### src/rtl/uc_pkg.sv
// Shared definitions for the microc sequential control unit: opcode patterns,
// ALU operation codes, control-word layout and FSM state encoding.
package uc_pkg;

    // Opcode patterns and the masks selecting their fixed bits
    localparam logic [5:0] OPC_NOP   = 6'b000000;
    localparam logic [5:0] OPC_LI    = 6'b000100;
    localparam logic [5:0] OPC_ALU   = 6'b001000;
    localparam logic [5:0] OPC_J     = 6'b010000;
    localparam logic [5:0] OPC_JZ    = 6'b010001;
    localparam logic [5:0] OPC_JNZ   = 6'b010010;
    localparam logic [5:0] OPC_HALT  = 6'b111111;

    localparam logic [5:0] MASK_FULL = 6'b111111;
    localparam logic [5:0] MASK_LI   = 6'b111100;
    localparam logic [5:0] MASK_ALU  = 6'b111000;

    // ALU operation driven when the ALU is not in use
    localparam logic [2:0] ALU_OP_NONE = 3'b000;

    typedef enum logic [2:0] {
        ST_IDLE      = 3'd0,
        ST_RUN       = 3'd1,
        ST_STEP_WAIT = 3'd2,
        ST_STEP_EXEC = 3'd3,
        ST_HALT      = 3'd4,
        ST_TRAP      = 3'd5
    } state_t;

    typedef struct packed {
        logic       s_inc;
        logic       s_inm;
        logic       we3;
        logic       wez;
        logic [2:0] op;
        logic       pc_we;
    } ctrl_t;

    localparam ctrl_t CTRL_OFF = '{s_inc: 1'b0, s_inm: 1'b0, we3: 1'b0, wez: 1'b0,
                                   op: ALU_OP_NONE, pc_we: 1'b0};

    function automatic logic opc_match(input logic [5:0] opcode,
                                       input logic [5:0] pattern,
                                       input logic [5:0] mask);
        return (opcode & mask) == pattern;
    endfunction

endpackage

### src/rtl/uc_decode.sv
// Combinational opcode + zero-flag decoder producing the datapath control word,
// a legal-opcode flag and a HALT flag.
module uc_decode
    import uc_pkg::*;
(
    input  logic [5:0] opcode,
    input  logic       z,
    output ctrl_t      ctrl,
    output logic       legal,
    output logic       is_halt
);

    always_comb begin
        // NOTE: every output gets a default before the decode so no path leaves
        // a value unassigned, which would infer a latch.
        ctrl    = CTRL_OFF;
        legal   = 1'b1;
        is_halt = 1'b0;

        if (opc_match(opcode, OPC_NOP, MASK_FULL)) begin
            ctrl.s_inc = 1'b1;
            ctrl.pc_we = 1'b1;
        end else if (opc_match(opcode, OPC_LI, MASK_LI)) begin
            ctrl.s_inc = 1'b1;
            ctrl.s_inm = 1'b1;
            ctrl.we3   = 1'b1;
            ctrl.pc_we = 1'b1;
        end else if (opc_match(opcode, OPC_ALU, MASK_ALU)) begin
            ctrl.s_inc = 1'b1;
            ctrl.we3   = 1'b1;
            ctrl.wez   = 1'b1;
            ctrl.op    = opcode[2:0];
            ctrl.pc_we = 1'b1;
        end else if (opc_match(opcode, OPC_J, MASK_FULL)) begin
            ctrl.pc_we = 1'b1;
        end else if (opc_match(opcode, OPC_JZ, MASK_FULL)) begin
            ctrl.s_inc = ~z;
            ctrl.pc_we = 1'b1;
        end else if (opc_match(opcode, OPC_JNZ, MASK_FULL)) begin
            ctrl.s_inc = z;
            ctrl.pc_we = 1'b1;
        end else if (opc_match(opcode, OPC_HALT, MASK_FULL)) begin
            is_halt = 1'b1;
        end else begin
            legal = 1'b0;
        end
    end

endmodule

### src/rtl/uc_seq.sv
// Sequential control unit: run/single-step FSM with HALT and TRAP states,
// step edge detection, control output gating and a retired-instruction counter.
module uc_seq
    import uc_pkg::*;
(
    input  logic        clk,
    input  logic        reset,
    input  logic [5:0]  Opcode,
    input  logic        z,
    input  logic        run_mode,
    input  logic        step_req,
    output logic        s_inc,
    output logic        s_inm,
    output logic        we3,
    output logic        wez,
    output logic [2:0]  Op,
    output logic        pc_we,
    output logic        step_ack,
    output logic        halted,
    output logic        illegal,
    output logic [15:0] retired
);

    state_t      state_q, state_d;
    logic        step_req_q;
    logic [15:0] retired_q;

    ctrl_t dec_ctrl, ctrl_out;
    logic  dec_legal, dec_halt;
    logic  in_exec, step_edge, retire;

    uc_decode u_decode (
        .opcode  (Opcode),
        .z       (z),
        .ctrl    (dec_ctrl),
        .legal   (dec_legal),
        .is_halt (dec_halt)
    );

    assign in_exec   = (state_q == ST_RUN) || (state_q == ST_STEP_EXEC);
    assign step_edge = step_req & ~step_req_q;
    assign retire    = in_exec & dec_legal & ~dec_halt;

    always_comb begin
        state_d = state_q;
        case (state_q)
            ST_IDLE:      state_d = run_mode ? ST_RUN : ST_STEP_WAIT;
            ST_RUN: begin
                if (dec_halt)       state_d = ST_HALT;
                else if (!dec_legal) state_d = ST_TRAP;
                else if (!run_mode) state_d = ST_STEP_WAIT;
            end
            // run_mode wins over a coincident step edge; that edge is dropped
            ST_STEP_WAIT: begin
                if (run_mode)       state_d = ST_RUN;
                else if (step_edge) state_d = ST_STEP_EXEC;
            end
            ST_STEP_EXEC: begin
                if (dec_halt)        state_d = ST_HALT;
                else if (!dec_legal) state_d = ST_TRAP;
                else                 state_d = ST_STEP_WAIT;
            end
            ST_HALT:      state_d = ST_HALT;
            ST_TRAP:      state_d = ST_TRAP;
            default:      state_d = ST_IDLE;
        endcase
    end

    // NOTE: sequential state uses non-blocking assignments so every register
    // samples pre-edge values regardless of statement order.
    always_ff @(posedge clk or negedge reset) begin
        if (!reset) begin
            state_q    <= ST_IDLE;
            step_req_q <= 1'b0;
            retired_q  <= 16'h0000;
        end else begin
            state_q    <= state_d;
            step_req_q <= step_req;
            if (retire) retired_q <= retired_q + 16'd1;
        end
    end

    // Enables depend on registered state, so reset forces them low at once
    assign ctrl_out = in_exec ? dec_ctrl : CTRL_OFF;

    assign s_inc    = ctrl_out.s_inc;
    assign s_inm    = ctrl_out.s_inm;
    assign we3      = ctrl_out.we3;
    assign wez      = ctrl_out.wez;
    assign Op       = ctrl_out.op;
    assign pc_we    = ctrl_out.pc_we;
    assign step_ack = (state_q == ST_STEP_EXEC);
    assign halted   = (state_q == ST_HALT);
    assign illegal  = (state_q == ST_TRAP);
    assign retired  = retired_q;

endmodule

### config.mk
export PLATFORM = ihp-sg13g2
export DESIGN_NAME = uc_seq
export DESIGN_NICKNAME = d
export VERILOG_FILES = /design/src/rtl/uc_pkg.sv /design/src/rtl/uc_decode.sv /design/src/rtl/uc_seq.sv
export SDC_FILE = /design/constraint.sdc
export NUM_CORES = 1
export LEC_CHECK = 0
export BUFFER_PORTS_ARGS = -buffer_cell sg13g2_buf_2
export CORE_UTILIZATION = 40
export CTS_BUF_LIST = sg13g2_buf_16
export DETAILED_ROUTE_END_ITERATION = 16
export HOLD_SLACK_MARGIN = 0.1
export PLACE_DENSITY = 0.76
export SYNTH_ARGS = -nofsm -noshare
export SYNTH_HDL_FRONTEND = slang
export SYNTH_SLANG_ARGS = --single-unit
export TNS_END_PERCENT = 5
### constraint.sdc
create_clock -name clk -period 2.2 [get_ports clk]
set_input_delay 0.22 -clock clk [delete_from_list [all_inputs] [get_ports clk]]
set_output_delay 0.22 -clock clk [all_outputs]
set_load 0.02 [all_outputs]
==> results.toml, run 1 <==
[run_status]
status = "complete, no violations"

[timing]
tightestPinTransition_ps = 212
min_period_over_period = 0.616
setup_viol = 0
skew_ps = 1.43
rsz0062_at_grt = "no"
fanout_violations = 0
min_period_ps = 1350
drv_slew = 0
timing.slew.headroom = 0.915
fmax_mhz = 738
final.setup.tns_ps = 0
hold_viol_final = 0

[worst_setup_path]
arrival_ps = 1130
required_ps = 1980
startpoint_type = "register"
crit_type = "reg -> out"
crit_path_cell_trace = "nor2b_2 > nand2b_1 > nor3_1 > and2_1 > buf_2"
critPathLaunch = "state_q[0]"
slowest_stage = "dfrbpq_1"
r2r-end = "retired[15]"
r2r_start = "retired[0]"
critical_path.max_stage_delay_ps = 220
crit_fanout = 6
rr_worst_depth = 6
r2r_slack_ps = 940
cp-end-kind = "primary output"

[global_route]
use_metal4 = 0
grt_max_degree = 9
gr-usage-metal2 = 0.135
busiest_layer = "Metal2"
grt_pass1_wl_um = 5540
grt_use_metal3 = 0.0678
antenna_found_initial = 0
grt_use_total = 0.0483
grt_pass1_vias = 862
overflow = 0

[power]
power_leakage_nw = 135
p_int_w = 0.000985
ir_drop_v = 0.00576
p_clk_frac = 0.355
swShare = 0.204
combPwrFrac = 0.151
netSwitchingPower_w = 0.000253
p_seq_frac = 0.495
pwr_density_cell_mw_per_mm2 = 522

[synth]
ys_seq_area_frac = 0.547
yosys.area_share.simple = 0.245
synth_compound_gate_area_share = 0.0719
yosys_warnings = 1
synth_top_area_frac = 0.547
postSynthAreaPerCell_um2 = 18.7
yosysMostFrequentCell = "dfrbpq_1"
netlist_top_cells_count = "dfrbpq_1, xnor2_1, nand2_1"
synth_xor_area_frac = 0.130
netlist_area_mm2 = 0.00179
synthTopCellsByArea = "dfrbpq_1, xnor2_1, nand3_1, nand2_1, nand4_1"
synthFlopType = "dfrbpq_1"
muxShareOfSynthArea = 0
syn-num-nets = 107
synth_cells = 96
ys_types = 25
synth-seq-cells = 20
synth_largest_area_cell = "dfrbpq_1"
synth_comb_area_leader = "simple AND/OR/NAND/NOR gates"

[layout]
fillCellCount = 232
diodes = 0
drive_above_1_share = 0.326
area_delta_synth_final_pct = 32.6
fin_nets = 154
fin_area_mm2 = 0.00238
final_core_util = 0.558

[place]
gp_congestion = 0.498
hpwl_um = 2720
place_area_mm2 = 0.00215
io_buffer_count = 37

[floorplanning]
dieHeight_um = 102
die_w_um = 102
row_count = 17
num_tap_cells = 0
start_util = 0.421
core-area_mm2 = 0.00426
dieArea_mm2 = 0.0104
ios = 38

[routing]
num_vias = 800
wirelength_um = 3320
viasPerCell = 5.67
antenna_left = 0
dr.pass1.iters = 4
drt_iter0_markers = 31
drc = 0
wire_per_inst_um = 23.5

[cts]
cts_buffers = 5
insertion_delay_ps = 130
clock_path_buffers = 2
cts_sinks = 20
htree_levels = 2
cts_setup_buffers = 0
cts.repair.resized = 0
clockRootBuffer = "buf_16"
cts_tree = "done"
clk_pin_slew_ps = 20
cts_hold_buf = 0

[worst_hold_path]
hold_path.class = "in -> reg"
whs_path_depth = 1
hold_start = "step_req"
min_delay_worst_endpoint = "step_req_q"

[flow_run]
drv_cap = 0
-- worst max-delay path by stage --
stage          slack [ps]          end
5_1_grt               730        Op[2]
6_report              850        Op[2]
4_1_cts               850        Op[1]
2_1_floorplan         960        Op[0]
3_3_place_gp          970  retired[12]
3_5_place_dp          940  retired[12]
-- kinds of logic after synthesis --
group | Yosys count
AND/OR/NAND/NOR | 47
XOR/XNOR | 16
buffers and inverters | 2
flip-flops | 20
AO/OA/AOI/OAI | 11
-- cell usage in the layout, fill, tap and decap left out, types with 4 or more instances in the layout --
cell type   n
nand4_1     5
dfrbpq_1   20
nand3_1     7
buf_2      37
nor2_1      4
xnor2_1    14
and2_1      6
nor2b_1     4
nand2_1     8
buf_16      5
-- power groups by stage --
stage,combinational [W],sequential [W],clock (W)
6_report,0.000186,0.000613,0.000440
5_1_grt,0.000207,0.000620,0.000456
4_1_cts,0.000189,0.000613,0.000444
3_5_place_dp,0.000189,0.000616,0
3_3_place_gp,0.000187,0.000611,0
2_1_floorplan,0.0000987,0.000623,0
-- sequential cells by signal, summed over array words and instances (netlist names) --
register    cells
state_q         3
retired        16
step_req_q      1
-- through the flow --
step,hold WS [ps],total power [W],cells,setup WS (ps)
detailed placement,279,0.000805,136,937
global placement,270,0.000797,136,969
finish,186,0.00124,141,845
global route,182,0.00128,141,735
floorplan,252,0.000722,96,963
CTS,182,0.00125,141,852
-- layer usage --
| metal | up-vias | wire length, um | share of wire |
|---|---|---|---|
| Metal2 | 348 | 2000 | 0.60 |
| Metal1 | 442 | - | - |
| Metal5 | - | 0 | 0 |
| Metal3 | 10 | 1250 | 0.38 |
| Metal4 | 0 | 60 | 0.018 |
-- cell type report --
class                   instances  area, um2  area share
flip-flops and latches         20        980       0.413
multi-input cells              74        800       0.337
repair buffers                 40        357       0.150
clock buffers                   5        227      0.0955
inverters                       2       10.9     0.00458
-- worst max-delay path, delay by kind of cell, from the launching register on --
kind / cells / cell delay, ps
buf+inv: 1 / 100
simple gates: 4 / 680
flops: 1 / 220
Note: power is estimated with default switching activity, not from simulation.
==> run 2: changes to the inputs <==
- PLACE_DENSITY: 0.76 -> 0.79
- clock period: 2.2 -> 1.24 ns (I/O delays scaled with it)
==> run 2 against run 1 <==
Against the previous run:
- sequential power grew 76%
- global-route usage rose by 0.069 points
- register-to-register slack got worse by 830 ps
- cell count rose by 3.5%
- clock power increased by 78%
- design area is 3.4% higher
- first-iteration DRC count increased by 97%
- via count up 2.9%
- power up 80%
- die area is the same
==> results.toml, run 2 (same netlist as run 1, synthesis figures left out) <==
[routing]
routedLengthmetal2_um = 2080
wirelength_um = 3420
num_vias = 823
drc = 0
route.metal4.wl_um = 37
antenna_left = 0
dr.pass1.iters = 4
dr_wl_metal3_um = 1300
viasPerCell = 5.64
wire_per_inst_um = 23.4
drt_iter0_markers = 61

[cts]
htree_levels = 2
cts_buffers = 5
clock_path_buffers = 2
cts_sinks = 20
insertion_delay_ps = 130
clk_pin_slew_ps = 20
cts_tree = "done"
clockRootBuffer = "buf_16"

[floorplanning]
num_tap_cells = 0
die_w_um = 102
dieArea_mm2 = 0.0104
start_util = 0.421
dieHeight_um = 102
ios = 38
core-area_mm2 = 0.00426
row_count = 17

[global_route]
antenna_found_initial = 0
grt_use_total = 0.0490
grt_pass1_wl_um = 5560
grt_pass1_vias = 861
overflow = 0
grt_max_degree = 8

[worst_setup_path]
critical_path.max_stage_delay_ps = 220
startpoint_type = "register"
slowest_stage = "dfrbpq_1"
crit_family = "simple AND/OR/NAND/NOR gates"
critPathBufInv = 1
cp-end-kind = "register"
required_ps = 1250
crit_path_cell_trace = "and4_1 > nand4_1 > a21oi_2 > buf_8 > nand3_1 > xnor2_1"
crit_fanout = 6
arrival_ps = 1140
crit_type = "reg -> reg"

[timing]
setup_slack_ps = 111
drv_slew = 0
final.setup.tns_ps = 0
holdWs_ps = 164
fanout_violations = 0
setup_viol = 0
skew_ps = 1.13
min_period_over_period = 0.911
min_period_ps = 1130
tightestPinTransition_ps = 180
timing.slew.headroom = 0.928
hold_viol_final = 0
fmax_mhz = 886

[layout]
largest_reg_flops = 16
fin_area_mm2 = 0.00245
area_delta_synth_final_pct = 37.1
final_cell_mix = "buf_2, dfrbpq_1, xnor2_1, nand2_1, nand3_1"
fin_nets = 159
drive_above_1_share = 0.356
diodes = 0
layout_commonest_cell = "buf_2"
fillCellCount = 235

[flow_run]
drv_cap = 0

[place]
io_buffer_count = 37
hpwl_um = 2790
place_area_mm2 = 0.00216
place_ws_ps = 19.2
gp_congestion = 0.507

[worst_hold_path]
hold_path.class = "in -> reg"

[power]
p_total_w = 0.00223
power_leakage_nw = 130
ir_drop_v = 0.00604
pwr_density_cell_mw_per_mm2 = 907

[run_status]
status = "complete, no violations"
==> run 2: worst register-to-register path: cells and delay by family (launching register included) <==
family,cells,stage delay (ps)
buffers and inverters,1,120
AO/OA/AOI/OAI,1,150
flip-flops,1,220
XOR/XNOR,1,110
AND/OR/NAND/NOR,3,420
==> run 2: what timing repair did <==
item / in CTS / in global routing
hold endpoints to repair: 1 / 0
pin swaps: 0 / 2
resized for setup: 1 / 5
setup buffers: 0 / 2
hold buffers: 1 / 0
setup endpoints to repair: 3 / 11
==> run 2: path summary, 6_finish.rpt <==
check	slack, ps	to	cells after the start	from
setup / recovery	110	retired[8]	6	retired[1]
hold / removal	160	state_q[1]	2	run_mode
setup reg to reg	110	retired[8]	6	retired[1]
hold reg to reg	280	retired[15]	1	retired[15]
max in group asynchronous	700	retired[10]	3	reset
min in group asynchronous	230	state_q[0]	1	reset
==> run 2: layer usage <==
layer	vias up	GRT usage	part of all wire
Metal1	450	-	-
Metal2	365	0.143	0.61
Metal3	8	0.0641	0.38
Metal4	0	0	0.011
Metal5	-	0	0
==> run 2: metrics by stage <==
step                       util  cells
after CTS                 0.567    144
after floorplan               -     96
final                     0.577    146
after detailed placement  0.509    138
after global placement    0.509    138
after global routing      0.577    146
==> run 2: area by class of cell <==
class	count	area, um2	share of cell area
Multi-Input combinational cell	74	813	0.331
Timing Repair Buffer	45	421	0.171
Clock buffer	5	227	0.0924
Sequential cell	20	983	0.401
Inverter	2	10.9	0.00443
==> run 2: power breakdown <==
| part | total [W] | internal (W) | switching, W |
|---|---|---|---|
| combinational | 0.000363 | 0.000164 | 0.000198 |
| sequential | 0.00108 | 0.00102 | 0.0000635 |
| clock | 0.000785 | 0.000586 | 0.000200 |
==> run 3: changes to the inputs <==
- PLACE_DENSITY: 0.79 -> not set
- PLACE_DENSITY_LB_ADDON: not set -> 0.05
==> run 3 against run 2 <==
Against the previous run:
- clock power down 0.9%
- die area unchanged
- sequential share of layout area up 0.060 points
- critical endpoint is now retired[12]
- highest routed layer unchanged
==> results.toml, run 3 (same netlist as run 1, synthesis figures left out) <==
[cts]
cts_buffers = 5
clockRootBuffer = "buf_16"
clk_pin_slew_ps = 20
insertion_delay_ps = 130
htree_levels = 2
cts_sinks = 20
clock_path_buffers = 2
cts_tree = "done"

[worst_setup_path]
r2r_start = "retired[3]"
rr_worst_depth = 6
arrival_ps = 1180
startpoint_type = "register"
critPathLaunch = "retired[3]"
required_ps = 1250
crit_type = "reg -> reg"
cp-end-kind = "register"
crit_path_end = "retired[12]"
r2r-end = "retired[12]"
r2r_slack_ps = 70
crit_fanout = 7

[floorplanning]
die_w_um = 102
start_util = 0.421
ios = 38
dieHeight_um = 102
dieArea_mm2 = 0.0104
core-area_mm2 = 0.00426
num_tap_cells = 0
row_count = 17

[global_route]
grt_pass1_wl_um = 5140
grt_max_degree = 9
overflow = 0
grt_pass1_vias = 885
grt_use_total = 0.0450
antenna_found_initial = 0

[layout]
diodes = 0
area_delta_synth_final_pct = 36.4
fillCellCount = 224
largest_reg_flops = 16
fin_nets = 158
layout_commonest_cell = "buf_2"
drive_above_1_share = 0.338
final_cell_mix = "buf_2, dfrbpq_1, xnor2_1, nand2_1, nand3_1"

[routing]
wirelength_um = 3160
drt_iter0_markers = 28
viasPerCell = 5.42
wire_per_inst_um = 21.8
antenna_left = 0
dr.pass1.iters = 4
num_vias = 786
drc = 0

[worst_hold_path]
whs_path_depth = 2
hold_path.class = "in -> reg"

[run_status]
status = "complete, no violations"

[power]
pwr_density_cell_mw_per_mm2 = 907
ir_drop_v = 0.00611
power_leakage_nw = 133
p_total_w = 0.00222

[timing]
setup_viol = 0
timing.slew.headroom = 0.914
min_period_ps = 1170
skew_ps = 1.60
min_period_over_period = 0.941
hold_viol_final = 0
fmax_mhz = 857
drv_slew = 0
rsz0062_at_grt = "no"
fanout_violations = 0
tightestPinTransition_ps = 216
final.setup.tns_ps = 0

[place]
io_buffer_count = 37
hpwl_um = 2630
gp_congestion = 0.494

[flow_run]
drv_cap = 0
## run 3: cell count changes in the layout (fill, tap and decap cells not counted), sizes merged
cell | previous run | this run
buf | 49 | 48
## run 3: repair_timing
| item | in CTS | in global routing |
|---|---|---|
| hold buffers | 1 | 0 |
| setup endpoints to repair | 3 | 5 |
| hold endpoints to repair | 1 | 0 |
| setup buffers | 0 | 0 |
| gates resized for setup | 1 | 1 |
## run 3: how the worst min path moves through the flow
stage | start | endpoint
6_report | run_mode | state_q[1]
5_1_grt | run_mode | state_q[1]
4_1_cts | run_mode | state_q[1]
3_5_place_dp | step_req | step_req_q
3_3_place_gp | step_req | step_req_q
2_1_floorplan | step_req | step_req_q
## run 3: area by class of cell
cell class	count	area, um2	area share
sequential	20	980	0.401
timing repair buffer	44	412	0.169
multi-input combinational	74	813	0.333
clock buffer	5	227	0.0929
inverter	2	10.9	0.00446
## run 3: power by group
group / total, W / switching [W] / internal, W
Combinational: 0.000381 / 0.000211 / 0.000170
Clock: 0.000778 / 0.000192 / 0.000586
Sequential: 0.00106 / 0.0000480 / 0.00101
Total: 0.00222 / 0.000451 / 0.00176
## run 3: through the flow
stage	util	worst slack, ps	cell area, um2	hold WS [ps]	cells
floorplan	-	80.8	1790	156	96
global placement	0.514	102	2190	221	139
detailed placement	0.514	85.3	2190	221	139
CTS	0.572	46.9	2440	161	145
global route	0.574	8.89	2440	168	145
finish	0.574	73.6	2440	166	145
## run 3: worst max-delay path, stage by stage, from the launching register on
cell,delay [ps]
dfrbpq_1,210
and4_1,200
nand4_1,150
a21oi_2,140
buf_8,110
nand4_1,130
xnor2_1,110
## run 3: layer usage
metal / global-route usage / part of all wire / vias to the layer above / routed length, um
Metal5: 0 / 0 / - / 0
Metal4: 0 / 0.0085 / 0 / 27
Metal3: 0.0692 / 0.41 / 8 / 1300
Metal2: 0.117 / 0.58 / 328 / 1830
Metal1: - / - / 450 / -
